<file path="config.mk">
export PLATFORM = ihp-sg13g2
export DESIGN_NAME = hr_monitor
export DESIGN_NICKNAME = d
export VERILOG_FILES = /design/src/rtl/hr_monitor.sv
export SDC_FILE = /design/constraint.sdc
export NUM_CORES = 1
export LEC_CHECK = 0
export BUFFER_PORTS_ARGS = -buffer_cell sg13g2_buf_2
export CAP_MARGIN = 20
export CELL_PAD_IN_SITES_DETAIL_PLACEMENT = 1
export CELL_PAD_IN_SITES_GLOBAL_PLACEMENT = 2
export CORE_MARGIN = 22
export CORE_UTILIZATION = 37
export CTS_CLUSTER_SIZE = 6
export DETAILED_ROUTE_END_ITERATION = 8
export PLACE_DENSITY = 0.87
export RECOVER_POWER = 25
export SYNTH_ARGS = -nofsm -noshare
export SYNTH_HDL_FRONTEND = slang
export SYNTH_SLANG_ARGS = --single-unit
</file>
<file path="constraint.sdc">
create_clock -name clk -period 2.6 [get_ports clk]
set_input_delay 0.39 -clock clk [delete_from_list [all_inputs] [get_ports clk]]
set_output_delay 0.39 -clock clk [all_outputs]
set_load 0.02 [all_outputs]
</file>
<file path="src/rtl/hr_monitor.sv">
`default_nettype none
// ============================================================================
// Module      : hr_monitor
// Description : Beat detection, RR range check, sliding RR average and
//               iterative BPM divider with tachy/brady flags. Optional
//               irregular-beat detector enabled by macro HR_MON_IRREG_EN.
// Revision    : 1.0 - initial release
// ============================================================================
module hr_monitor #(
    parameter int DATA_WIDTH = 11,
    parameter int CTR_WIDTH  = 22,
    parameter int FS         = 360,
    parameter int AVG_LEN    = 8,
    parameter int RR_MIN     = 72,
    parameter int RR_MAX     = 720,
    parameter int HR_WIDTH   = 9,
    parameter int TACHY_BPM  = 100,
    parameter int BRADY_BPM  = 60
) (
    input  logic                  clk,
    input  logic                  rst,
    input  logic                  ce,
    input  logic [DATA_WIDTH-1:0] rr_period,
    input  logic [CTR_WIDTH-1:0]  r_peak_sample_num,
    output logic [HR_WIDTH-1:0]   heart_rate,
    output logic [DATA_WIDTH-1:0] rr_avg,
    output logic                  hr_valid,
    output logic                  hr_update,
    output logic                  rr_reject,
    output logic                  tachy,
    output logic                  brady,
    output logic                  irregular_beat
);

    localparam int LOG2_AVG = $clog2(AVG_LEN);
    localparam int SUM_W    = DATA_WIDTH + LOG2_AVG;
    localparam int CNT_W    = LOG2_AVG + 1;
    localparam int NUM      = 60 * FS;
    localparam int NUM_W    = $clog2(NUM + 1);
    localparam int STEP_W   = $clog2(NUM_W + 1);

    typedef enum logic [1:0] {
        S_IDLE   = 2'd0,
        S_ACCUM  = 2'd1,
        S_DIVIDE = 2'd2,
        S_DONE   = 2'd3
    } state_t;

    state_t                r_state;
    state_t                w_next;

    logic [CTR_WIDTH-1:0]  r_last_peak;
    logic                  r_pend_vld;
    logic [DATA_WIDTH-1:0] r_pend_rr;

    logic [DATA_WIDTH-1:0] r_buf [AVG_LEN];
    logic [LOG2_AVG-1:0]   r_wptr;
    logic [SUM_W-1:0]      r_sum;
    logic [CNT_W-1:0]      r_count;

    logic [DATA_WIDTH-1:0] r_den;
    logic [DATA_WIDTH-1:0] r_rem;
    logic [NUM_W-1:0]      r_quo;
    logic [STEP_W-1:0]     r_step;

    logic [HR_WIDTH-1:0]   r_heart_rate;
    logic [DATA_WIDTH-1:0] r_rr_avg;
    logic                  r_hr_valid;
    logic                  r_hr_update;
    logic                  r_rr_reject;
    logic                  r_tachy;
    logic                  r_brady;

    logic                  w_beat;
    logic                  w_take;
    logic [DATA_WIDTH-1:0] w_take_rr;
    logic                  w_in_range;
    logic                  w_accept;
    logic                  w_reject;
    logic                  w_full;
    logic [SUM_W-1:0]      w_rr_ext;
    logic [SUM_W-1:0]      w_old_ext;
    logic [DATA_WIDTH:0]   w_trial;
    logic                  w_ge;
    logic [DATA_WIDTH:0]   w_diff;
    logic [HR_WIDTH-1:0]   w_hr_sat;

    // A beat is any change of the peak index; a pending beat is older and
    // therefore always served before a beat arriving in the same cycle.
    always_comb begin
        w_beat     = ce && (r_peak_sample_num != r_last_peak);
        w_take     = ce && (r_state == S_IDLE) && (r_pend_vld || w_beat);
        w_take_rr  = r_pend_vld ? r_pend_rr : rr_period;
        w_in_range = (w_take_rr >= DATA_WIDTH'(RR_MIN)) &&
                     (w_take_rr <= DATA_WIDTH'(RR_MAX));
        w_accept   = w_take && w_in_range;
        w_reject   = w_take && !w_in_range;
        w_full     = (r_count == CNT_W'(AVG_LEN));
        w_rr_ext   = SUM_W'(w_take_rr);
        w_old_ext  = SUM_W'(r_buf[r_wptr]);
        w_trial    = {r_rem, r_quo[NUM_W-1]};
        w_ge       = (w_trial >= {1'b0, r_den});
        w_diff     = w_trial - {1'b0, r_den};
    end

    generate
        if (NUM_W > HR_WIDTH) begin : g_sat
            assign w_hr_sat = (|r_quo[NUM_W-1:HR_WIDTH]) ? {HR_WIDTH{1'b1}}
                                                         : r_quo[HR_WIDTH-1:0];
        end else begin : g_nosat
            assign w_hr_sat = HR_WIDTH'(r_quo);
        end
    endgenerate

    always_ff @(posedge clk) begin
        if (rst) begin
            r_state <= S_IDLE;
        end else if (ce) begin
            r_state <= w_next;
        end
    end

    always_comb begin
        w_next = r_state;
        case (r_state)
            S_IDLE:   if (w_accept) w_next = S_ACCUM;
            S_ACCUM:  w_next = w_full ? S_DIVIDE : S_IDLE;
            S_DIVIDE: if (r_step == STEP_W'(NUM_W - 1)) w_next = S_DONE;
            S_DONE:   w_next = S_IDLE;
            default:  w_next = S_IDLE;
        endcase
    end

    // Beat capture and one-deep pending slot (newest beat wins).
    always_ff @(posedge clk) begin
        if (rst) begin
            r_last_peak <= '0;
            r_pend_vld  <= 1'b0;
            r_pend_rr   <= '0;
        end else if (ce) begin
            if (w_beat) begin
                r_last_peak <= r_peak_sample_num;
            end
            if (w_beat && ((r_state != S_IDLE) || r_pend_vld)) begin
                r_pend_vld <= 1'b1;
                r_pend_rr  <= rr_period;
            end else if (w_take) begin
                r_pend_vld <= 1'b0;
            end
        end
    end

    // Circular window; once full the oldest entry is swapped out in one step.
    always_ff @(posedge clk) begin
        if (rst) begin
            for (int i = 0; i < AVG_LEN; i++) begin
                r_buf[i] <= '0;
            end
            r_wptr  <= '0;
            r_sum   <= '0;
            r_count <= '0;
        end else if (w_accept) begin
            r_buf[r_wptr] <= w_take_rr;
            r_wptr        <= r_wptr + 1'b1;
            if (w_full) begin
                r_sum <= r_sum + w_rr_ext - w_old_ext;
            end else begin
                r_sum   <= r_sum + w_rr_ext;
                r_count <= r_count + 1'b1;
            end
        end
    end

    // Restoring divider: NUM / average, one quotient bit per enabled cycle.
    always_ff @(posedge clk) begin
        if (rst) begin
            r_den  <= '0;
            r_rem  <= '0;
            r_quo  <= '0;
            r_step <= '0;
        end else if (ce) begin
            if ((r_state == S_ACCUM) && w_full) begin
                r_den  <= r_sum[SUM_W-1:LOG2_AVG];
                r_rem  <= '0;
                r_quo  <= NUM_W'(NUM);
                r_step <= '0;
            end else if (r_state == S_DIVIDE) begin
                r_rem  <= w_ge ? w_diff[DATA_WIDTH-1:0] : w_trial[DATA_WIDTH-1:0];
                r_quo  <= {r_quo[NUM_W-2:0], w_ge};
                r_step <= r_step + 1'b1;
            end
        end
    end

    always_ff @(posedge clk) begin
        if (rst) begin
            r_heart_rate <= '0;
            r_rr_avg     <= '0;
            r_hr_valid   <= 1'b0;
            r_hr_update  <= 1'b0;
            r_rr_reject  <= 1'b0;
            r_tachy      <= 1'b0;
            r_brady      <= 1'b0;
        end else if (ce) begin
            r_hr_update <= (r_state == S_DONE);
            r_rr_reject <= w_reject;
            if (r_state == S_DONE) begin
                r_heart_rate <= w_hr_sat;
                r_rr_avg     <= r_den;
                r_hr_valid   <= 1'b1;
                r_tachy      <= (w_hr_sat > HR_WIDTH'(TACHY_BPM));
                r_brady      <= (w_hr_sat < HR_WIDTH'(BRADY_BPM));
            end
        end
    end

`ifdef HR_MON_IRREG_EN
    logic [DATA_WIDTH-1:0] w_dev;
    logic                  r_irreg;

    // Deviation is measured against the average published before this beat.
    always_comb begin
        w_dev = (w_take_rr >= r_rr_avg) ? (w_take_rr - r_rr_avg)
                                        : (r_rr_avg - w_take_rr);
    end

    always_ff @(posedge clk) begin
        if (rst) begin
            r_irreg <= 1'b0;
        end else if (ce) begin
            r_irreg <= w_accept && r_hr_valid && (w_dev > (r_rr_avg >> 3));
        end
    end

    assign irregular_beat = r_irreg;
`else
    assign irregular_beat = 1'b0;
`endif

    assign heart_rate = r_heart_rate;
    assign rr_avg     = r_rr_avg;
    assign hr_valid   = r_hr_valid;
    assign hr_update  = r_hr_update;
    assign rr_reject  = r_rr_reject;
    assign tachy      = r_tachy;
    assign brady      = r_brady;

endmodule
`default_nettype wire

</file>
### Word level (Yosys, flattened, before mapping)

Memories as Yosys holds them, arrays and structs flattened. A register that Yosys moved wholly into a read port is not among the register bits.
Cells that the tools add are included.

| word-level totals | value |
|---|---|
| bits in registers | 123 |
| memory bits (writable) | 88 |
| word-level logic and storage cells | 90 |
| memories | 1 |

| cells by class | value |
|---|---|
| add/sub/neg operators | 6 |
| $lt $le $gt $ge | 5 |
| equal/unequal tests | 8 |
| mux-type cells | 26 |
| bitwise gates (word level) | 1 |
| reduce and logical (&&, ||, !) cells | 25 |

Memory list:

| memory | words | width | rd ports | clocked after Yosys merged registers in | write ports | line | text |
|---|---|---|---|---|---|---|---|
| r_buf | 8 | 11 | 1 | 1 | 8 | 56 | `logic [DATA_WIDTH-1:0] r_buf [AVG_LEN];` |

Operator list:

| kind | number |
|---|---|
| $mux 11 | 5 |
| $mux 15 | 2 |
| $ne 22x22->1 | 1 |
| $add 14x11->14 | 1 |
| $mux 14 | 1 |
| $reduce_and 2->1 | 7 |
| $sub 14x11->14 | 1 |
| $ge 12x11->1 | 1 |
| $ge 11x7->1 const B | 1 |
| $le 11x10->1 const B | 1 |
| $reduce_or 11->1 | 1 |
| $sub 11x11->11 | 1 |
| $gt 9x7->1 const B | 1 |
| $lt 9x6->1 const B | 1 |
| $mux 3 | 3 |
| $mux 9 | 1 |
| $add 4x1->4 const B | 2 |
| $eq 4x4->1 const B | 2 |
| $logic_and 1x1->1 | 8 |
| $mux 1 | 8 |
| $mux 4 | 2 |
| $pmux 2 s4 | 1 |
| $mux 2 | 3 |
| $reduce_bool 2->1 | 3 |
| other kinds (10) | 13 |

### Depth between registers and ports, before layout

Gate-level depths: netlist (run 1).

| depth | value |
|---|---|
| depth after elaboration | 10 |
| gate-level depth with buffers | 18 |
| depth with buffers taken out | 13 |

### Worst setup path before layout (run 1)

No wires, ideal clock.

| timing path | value |
|---|---|
| path kind | input -> register |
| start point | input port rr_period[0] |
| end point | register r_sum[10] |
| arrival time | 2,477 ps |
| setup slack | 2 ps |
| stages | 15 |
| path buffers | 2 |
| cells stage by stage | mux2_1 a22oi_1 a221oi_1 buf_4 a221oi_1 nand4_1 buf_4 xnor2_1 a221oi_1 nand3b_1 a221oi_1 mux2_1 and3_1 nor3_1 mux2_1 |

| between the ends | value |
|---|---|
| cells in the longest elaborated chain, start to end | 4 |

RTL lines:

| item | line | text |
|---|---|---|
| start, declared | 23 | `input logic [DATA_WIDTH-1:0] rr_period,` |
| $mux 11 (*) | 93 | `w_take_rr = r_pend_vld ? r_pend_rr : rr_period;` |
| $add 14x11->14 (tied with other cells) | 166, 168 |  |
| $sub 14x11->14 / $logic_and 1x1->1 (equally long branches) | 166, 94 |  |
| $mux 14 / $logic_and 1x1->1 (equally long branches) | 165, 96 |  |
| end signal, assigned | 166 | `r_sum <= r_sum + w_rr_ext - w_old_ext;` |
| end signal, assigned | 168 | `r_sum <= r_sum + w_rr_ext;` |
| end, declared | 58 | `logic [SUM_W-1:0] r_sum;` |

Every way passes the cells marked *; elsewhere a longest branch is shown, timed or not.
A chain may end at the register's enable or synchronous reset.

### Worst setup path in the final report (run 1)

| timing path | value |
|---|---|
| start point | register r_pend_vld |
| end point | register r_sum[12] |

| between the ends | value |
|---|---|
| cells in the longest elaborated chain, start to end | 4 |

RTL lines:

| item | line | text |
|---|---|---|
| start, declared | 53 | `logic r_pend_vld;` |
| start signal, assigned | 138 | `r_pend_vld <= 1'b0;` |
| start signal, assigned | 145 | `r_pend_vld <= 1'b1;` |
| start signal, assigned | 148 | `r_pend_vld <= 1'b0;` |
| $mux 11 | 93 |  |
| $add 14x11->14 (tied with other cells) | 166, 168 |  |
| $sub 14x11->14 / $logic_and 1x1->1 (equally long branches) | 166, 94 |  |
| $mux 14 / $logic_and 1x1->1 (equally long branches) | 165, 96 |  |

Parallel ways exist; a longest one is shown, timed or not.

==> reports/results.md, run 1 <==
### Run status
• finished, final reports clean — run status

### Setup path
• 7 — Max FO, Critical Path
• 2790 ps — worst endpoint required time
• 2750 ps — critical path arrival
• flop — kind of capture point of the worst setup path
• flop — sort of element at the start of the critical path
• reg -> reg — type of the worst setup path

### STA
• 0 — Setup violations, final
• 0.8300 — Slew Limit Headroom
• 0.9857 — Tcrit/Tclk final
• 270.2 ps — worst hold slack
• 0 — number of hold violations in the final report
• 2563 ps — post-layout min period
• 0 ps — aggregate negative setup slack
• 37.12 ps — PnR worst setup slack
• 0 — number of pins with negative max-slew slack in the final report
• 0 — max-fanout violation count
• 390.2 MHz — Max Clock Freq
• 426.3 ps — pin slew with the least headroom to its limit
• true — setup repair after global routing missed its margin
• 9.747 ps — Worst Skew

### Logic synthesis
• sg13g2_nor2_1, sg13g2_dfrbpq_1, sg13g2_nand2_1 — leading post-synthesis cells by instance count
• 0.09274 — compound-cell area share of the yosys netlist
• 0.4765 — share of synthesized area occupied by flip-flops and latches
• 22000 µm² — netlist area before placement
• sg13g2_dfrbpq_1, sg13g2_nor2_1, sg13g2_nand2_1 — top post-synthesis cells by area
• 214 — synthesis-stage register bit count
• 0.05476 — parity-gate share of the synthesized area counting xor and xnor cells
• 0.4765 — Yosys top cell area share
• simple AND/OR/NAND/NOR gates — dominant combinational cell family by area after synthesis
• sg13g2_dfrbpq_1 — dominant cell type by area after synthesis
• sg13g2_nor2_1 — most instantiated library cell after synthesis
• 0.2447 — basic-gate share of the synthesized area counting and, or, nand and nor cells
• 33 — number of different library cells in the post-synthesis netlist
• 0.07850 — multiplexer fraction of the synthesized cell area
• 1 — Ys Warns
• sg13g2_dfrbpq_1 — primary flip-flop cell chosen by synthesis mapping
• 15.88 µm² — Mapped Avg Cell Area
• 1386 — number of instances in the synthesized netlist

### Final layout
• 22.31% — layout overhead on the synthesized area
• 0.07701 — share of cells above drive strength 1
• 26910 µm² — post-route design area
• 0 — antenna diode count
• 1825 — net total in the final layout

### Global route
• 0 — remaining global-route overflow
• 0.1957 — Metal2 track utilization from global routing
• 10787 — vias in the first global route
• 0 — antenna violations before repair
• 0.1111 — GR Layer Usage Metal3
• 73380 µm — global-route wire length before repair
• 0.07444 — gr usage total
• 0 — Metal4 Resource Use GR
• 9 — pin count of the biggest net entering global routing
• Metal2 — routing layer with the top usage in global route

### Floorplanning
• 0 — tap cells
• 58870 µm² — placeable core area
• 64 — Rows
• 287.9 µm — height of the chip
• 0.3737 — Initial Util
• 82860 µm² — die area
• 62 — number of primary I/O pins
• 287.9 µm — width of the chip

### Power
• 8.384 mV — maximum vdd ir drop
• 7.265 mW — internal power consumption
• 0.523 — Flop pwr share
• 0.1700 — fraction of power spent switching nets
• 1953 nW — leakage power figure
• 0.412 — clock network fraction of total power
• 325.3 nW/µm² — Power Dens Cells
• 0.065 — power share of the combinational group
• 1.488 mW — switching component of the power

### Hold path
• in -> reg — min-delay worst type

### Clock network
• built — CTS tree
• 3 — number of levels the H-tree was split into
• 45 — number of CTS-inserted buffers
• 20 ps — Clock Pin Slew Worst Setup and Hold Paths
• sg13g2_buf_8 — CTS root buf
• 214 — total clock sinks
• 3 — CTS max path bufs
• 0 — count of hold buffers inserted by post-cts repair
• 310 ps — worst skew pair latency

### Drt
• 4 — TritonRoute pass-1 iters
• 422 — number of DRC markers in iteration 0
• 0 — detailed-route DRC error count
• 10095 — total via count in the routed design
• 25.98 µm — wire per inst
• 0 — DRT antenna net count
• 46550 µm — DRT Wirelength
• 5.633 — detailed-route vias per instance

### Place
• 35990 µm — HPWL after detailed placement
• -153.4 ps — Place WS
• 0.4548 — final weighted congestion in routability-driven placement
• 24790 µm² — Placed Area
• 60 — IO Port Bufs

### Job
• 0 — Max-Cap Viols

per-layer routing:
layer / share of wire / wire [µm]
Metal5: 0 / 0
Metal2: 0.57 / 26680
Metal4: 0.015 / 683
Metal3: 0.41 / 19180
through the flow:
stage / instances / power, mW / util
finish: 1792 / 8.754 / 0.4571
global route: 1792 / 8.997 / 0.4571
CTS: 1782 / 8.782 / 0.4557
detailed placement: 1732 / 5.168 / 0.4211
global placement: 1732 / 5.152 / 0.4211
floorplan: 1599 / 4.986 / -
what timing repair did:
item,4_1_cts,5_1_grt
endpoints found under the setup margin,3,62
pin swaps,1,16
gates cloned,0,0
resized for setup,2,14
setup buffers,0,10
worst max-delay path, cell delays in order, from the launching register on:
cell and delay, ps:
sg13g2_dfrbpq_2 220, sg13g2_mux2_1 150, sg13g2_a22oi_1 100, sg13g2_a221oi_1 300, sg13g2_or4_1 180, sg13g2_nand4_1 170
sg13g2_xnor2_1 130, sg13g2_a221oi_1 190, sg13g2_nand3b_1 160, sg13g2_a221oi_1 150, sg13g2_buf_2 140, sg13g2_o21ai_1 70
sg13g2_a221oi_1 180, sg13g2_buf_1 130, sg13g2_a21oi_2 30, sg13g2_mux2_1 140
cells by family after synthesis:
group           after synthesis
compound gates              208
xor+xnor                     83
flops                       214
mux                          71
simple gates                651
buf+inv                     157
other cells                   2
state kept, by name (all words and copies together), names as in the netlist, named ones only:
register and count:
r_buf 88, r_last_peak 22, r_quo 15, r_sum 14
r_den 11, r_pend_rr 11, r_rem 11, rr_avg 11
heart_rate 9, r_count 4, r_step 4, r_wptr 3
r_state 2, brady 1, hr_update 1, hr_valid 1
r_pend_vld 1, rr_reject 1, tachy 1
power by group through the flow:
stage	sequential, mW	combinational, mW	clock, mW
final	4.58	0.572	3.61
after global routing	4.58	0.636	3.78
after CTS	4.58	0.560	3.64
after detailed placement	4.61	0.556	0
after global placement	4.61	0.542	0
after floorplan	4.59	0.396	0
worst paths after layout:
path         slack, ps  depth (start not counted)         start           end
max                 40                         15    r_pend_vld     r_sum[12]
min                270                          3  rr_period[3]  r_pend_rr[3]
max reg2reg         40                         15    r_pend_vld     r_sum[12]
min reg2reg        270                          2  r_buf[7][10]  r_buf[7][10]
final cells by class:
class,instances,area (µm²)
clock buffer,49,2027
tie,215,1560
inverter,32,174.2
sequential,214,10490
timing repair buffer,268,2253
fill,4107,31960
clock inverter,1,7.258
multi-input combinational,1013,10410
cells in the final DEF, fill, tap and decap left out, types with 20 or more instances in the layout:
master	n
sg13g2_dfrbpq_1	213
sg13g2_mux2_1	49
sg13g2_xor2_1	20
sg13g2_buf_2	62
sg13g2_nor2b_1	51
sg13g2_buf_16	41
sg13g2_xnor2_1	63
sg13g2_a21oi_1	111
sg13g2_tiehi	214
sg13g2_nor3_1	97
sg13g2_nand3_1	35
sg13g2_inv_1	32
sg13g2_nor2_1	228
sg13g2_nand2_1	143
sg13g2_mux4_1	22
sg13g2_buf_1	192
sg13g2_o21ai_1	50
Power figures use the tool's default switching activity.
==> inputs of run 2 (changes only) <==
--- a/config.mk
+++ b/config.mk
@@ -5,15 +5,16 @@
 export SDC_FILE = /design/constraint.sdc
 export NUM_CORES = 1
 export LEC_CHECK = 0
+export ABC_AREA = 1
 export BUFFER_PORTS_ARGS = -buffer_cell sg13g2_buf_2
 export CAP_MARGIN = 20
 export CELL_PAD_IN_SITES_DETAIL_PLACEMENT = 1
 export CELL_PAD_IN_SITES_GLOBAL_PLACEMENT = 2
 export CORE_MARGIN = 22
-export CORE_UTILIZATION = 37
+export CORE_UTILIZATION = 36
 export CTS_CLUSTER_SIZE = 6
 export DETAILED_ROUTE_END_ITERATION = 8
-export PLACE_DENSITY = 0.87
+export PLACE_DENSITY = 0.88
 export RECOVER_POWER = 25
 export SYNTH_ARGS = -nofsm -noshare
 export SYNTH_HDL_FRONTEND = slang
==> run 2 against run 1 <==
Area after synthesis fell by 6.0%. Setup slack improved by 160 ps. First-iteration DRC count rose by 4.0%. Die area fell by 2.9%. Wire length decreased by 2.8%. Hold slack gained 6.6 ps. Final area decreased by 7.0%. Global-route usage about the same. Synthesized cell count increased by 2.2%. Clock power about the same. Largest cell class unchanged. Largest power group unchanged.
==> reports/results.md, run 2 <==
### Run status
• finished, final reports clean — run status

### Place
• 60 — IO Port Bufs
• 23000 µm² — Placed Area
• 35420 µm — HPWL after detailed placement
• 0.5073 — final weighted congestion in routability-driven placement

### Drt
• 439 — number of DRC markers in iteration 0
• 4 — TritonRoute pass-1 iters
• 25.38 µm — wire per inst
• 5.577 — detailed-route vias per instance
• 0 — DRT antenna net count
• 9943 — total via count in the routed design
• 45260 µm — DRT Wirelength
• 0 — detailed-route DRC error count

### Clock network
• 3 — CTS max path bufs
• built — CTS tree
• sg13g2_buf_8 — CTS root buf
• 310 ps — worst skew pair latency
• 20 ps — Clock Pin Slew Worst Setup and Hold Paths
• 214 — total clock sinks
• 3 — number of levels the H-tree was split into
• 0 — count of hold buffers inserted by post-cts repair
• 45 — number of CTS-inserted buffers

### Logic synthesis
• 20680 µm² — netlist area before placement
• sg13g2_nand2_1 — most instantiated library cell after synthesis
• 36 — number of different library cells in the post-synthesis netlist
• 214 — synthesis-stage register bit count
• sg13g2_nand2_1, sg13g2_dfrbpq_1, sg13g2_o21ai_1 — leading post-synthesis cells by instance count
• 1 — Ys Warns
• sg13g2_dfrbpq_1 — dominant cell type by area after synthesis
• 14.60 µm² — Mapped Avg Cell Area
• sg13g2_dfrbpq_1 — primary flip-flop cell chosen by synthesis mapping
• 0.5070 — share of synthesized area occupied by flip-flops and latches
• 1416 — number of instances in the synthesized netlist
• 0.5070 — Yosys top cell area share
• sg13g2_dfrbpq_1, sg13g2_o21ai_1, sg13g2_nand2_1 — top post-synthesis cells by area

### Global route
• 9 — pin count of the biggest net entering global routing
• 0 — remaining global-route overflow
• 0.07452 — gr usage total
• 0 — antenna violations before repair
• 10487 — vias in the first global route
• 71380 µm — global-route wire length before repair

### Floorplanning
• 62 — number of primary I/O pins
• 0.3625 — Initial Util
• 283.7 µm — width of the chip
• 63 — Rows
• 283.7 µm — height of the chip
• 0 — tap cells
• 80470 µm² — die area
• 57040 µm² — placeable core area

### STA
• 2400 ps — post-layout min period
• 0 — number of pins with negative max-slew slack in the final report
• true — setup repair after global routing missed its margin
• 0 — number of hold violations in the final report
• 0 — max-fanout violation count
• 542.5 ps — pin slew with the least headroom to its limit
• 0.9230 — Tcrit/Tclk final
• 0.7836 — Slew Limit Headroom
• 8.067 ps — Worst Skew
• 276.7 ps — worst hold slack
• 416.7 MHz — Max Clock Freq
• 0 — Setup violations, final

### Final layout
• sg13g2_nand2_1, sg13g2_o21ai_1, sg13g2_tiehi — most frequent cells in the layout
• 4112 — filler cell count
• 25040 µm² — post-route design area
• 0 — antenna diode count
• sg13g2_nand2_1 — most common library cell in the layout ignoring fill and taps
• 1816 — net total in the final layout
• 88 — Largest register FFs
• 21.10% — layout overhead on the synthesized area
• r_buf: 88 flops, r_last_peak: 22 flops, r_quo: 15 flops — top flop regs
• r_buf — register ranked first by flip-flop count
• 0.08020 — share of cells above drive strength 1

### Setup path
• flop — sort of element at the start of the critical path
• 8 — Max FO, Critical Path
• 2580 ps — critical path arrival
• flop — kind of capture point of the worst setup path
• reg -> reg — type of the worst setup path
• 2780 ps — worst endpoint required time

### Power
• 385.3 nW/µm² — Power Dens Cells
• 6.631 mV — maximum vdd ir drop
• 1940 nW — leakage power figure

### Job
• 0 — Max-Cap Viols

### Hold path
• reg -> reg — min-delay worst type

[run 2: cell type report]
| cell class | instances | area (µm²) | area share |
|---|---|---|---|
| inverter | 164 | 923.5 | 0.03688 |
| tie | 215 | 1560 | 0.06231 |
| clock buffer | 49 | 2027 | 0.08093 |
| multi-input combinational | 962 | 8622 | 0.3443 |
| timing repair buffer | 178 | 1413 | 0.05644 |
| clock inverter | 1 | 7.258 | 0.0002898 |
| sequential | 214 | 10490 | 0.4189 |
[run 2: timing repair]
| item | in CTS | in global routing |
|---|---|---|
| resized for setup | 0 | 13 |
| setup buffers | 0 | 1 |
| setup endpoints to repair | 0 | 41 |
[run 2: cells by family (layout without fill, tap and decap cells)]
logic type,count (synthesis),count (layout),share of synthesized area
buf+inv,238,392,0.07581
other cells,2,215,0.0007020
compound gates,403,403,0.1816
xor+xnor,44,44,0.03089
flops,214,214,0.5070
mux,1,1,0.0008775
simple gates,514,514,0.2031
[run 2: where the power goes]
group          total, mW  switching (mW)  internal (mW)
Sequential          4.82           0.100           4.72
Combinational       1.22           0.818          0.400
Clock               3.61            1.14           2.48
Total               9.65            2.05           7.59
[run 2: critical path, stage by stage (launching register included)]
cell             delay (ps)
sg13g2_dfrbpq_2         240
sg13g2_buf_2            130
sg13g2_nand2_1           40
sg13g2_inv_1             30
sg13g2_a21oi_1          140
sg13g2_buf_1            190
sg13g2_xnor2_1          140
sg13g2_nand2_2          110
sg13g2_nand3_1           80
sg13g2_nand3_1          140
sg13g2_nand3_1          100
sg13g2_nand3_1          110
sg13g2_nand2_2           60
sg13g2_nand2_2           50
sg13g2_xor2_1           190
sg13g2_xnor2_1          170
sg13g2_nand2_2          100
sg13g2_and2_1           100
sg13g2_nor2_2            60
sg13g2_nor2_2            50
sg13g2_a21oi_2           50
[run 2: layer usage]
metal	share of wire	wire [µm]	track usage
Metal5	0.00064	29	0
Metal2	0.59	26610	0.1991
Metal3	0.40	18070	0.1086
Metal4	0.012	552	0
[run 2: path summary, 6_finish.rpt]
path,startpoint,end,slack (ps),depth (start not counted)
min,r_buf[7][10],r_buf[7][10],280,1
max,r_pend_vld,r_sum[12],200,20
max reg2reg,r_pend_vld,r_sum[12],200,20
min reg2reg,r_buf[7][10],r_buf[7][10],280,1
[run 2: stage by stage]
| step | utilization | power, mW | instances | worst slack, ps | TNS (ps) |
|---|---|---|---|---|---|
| floorplan | - | 5.686 | 1629 | 517.9 | 0 |
| global placement | 0.4033 | 6.023 | 1732 | 187.5 | 0 |
| detailed placement | 0.4033 | 6.055 | 1732 | 80.37 | 0 |
| CTS | 0.4389 | 9.681 | 1782 | 64.79 | 0 |
| global route | 0.4390 | 9.995 | 1783 | -39.00 | -56.69 |
| finish | 0.4390 | 9.648 | 1783 | 200.2 | 0 |
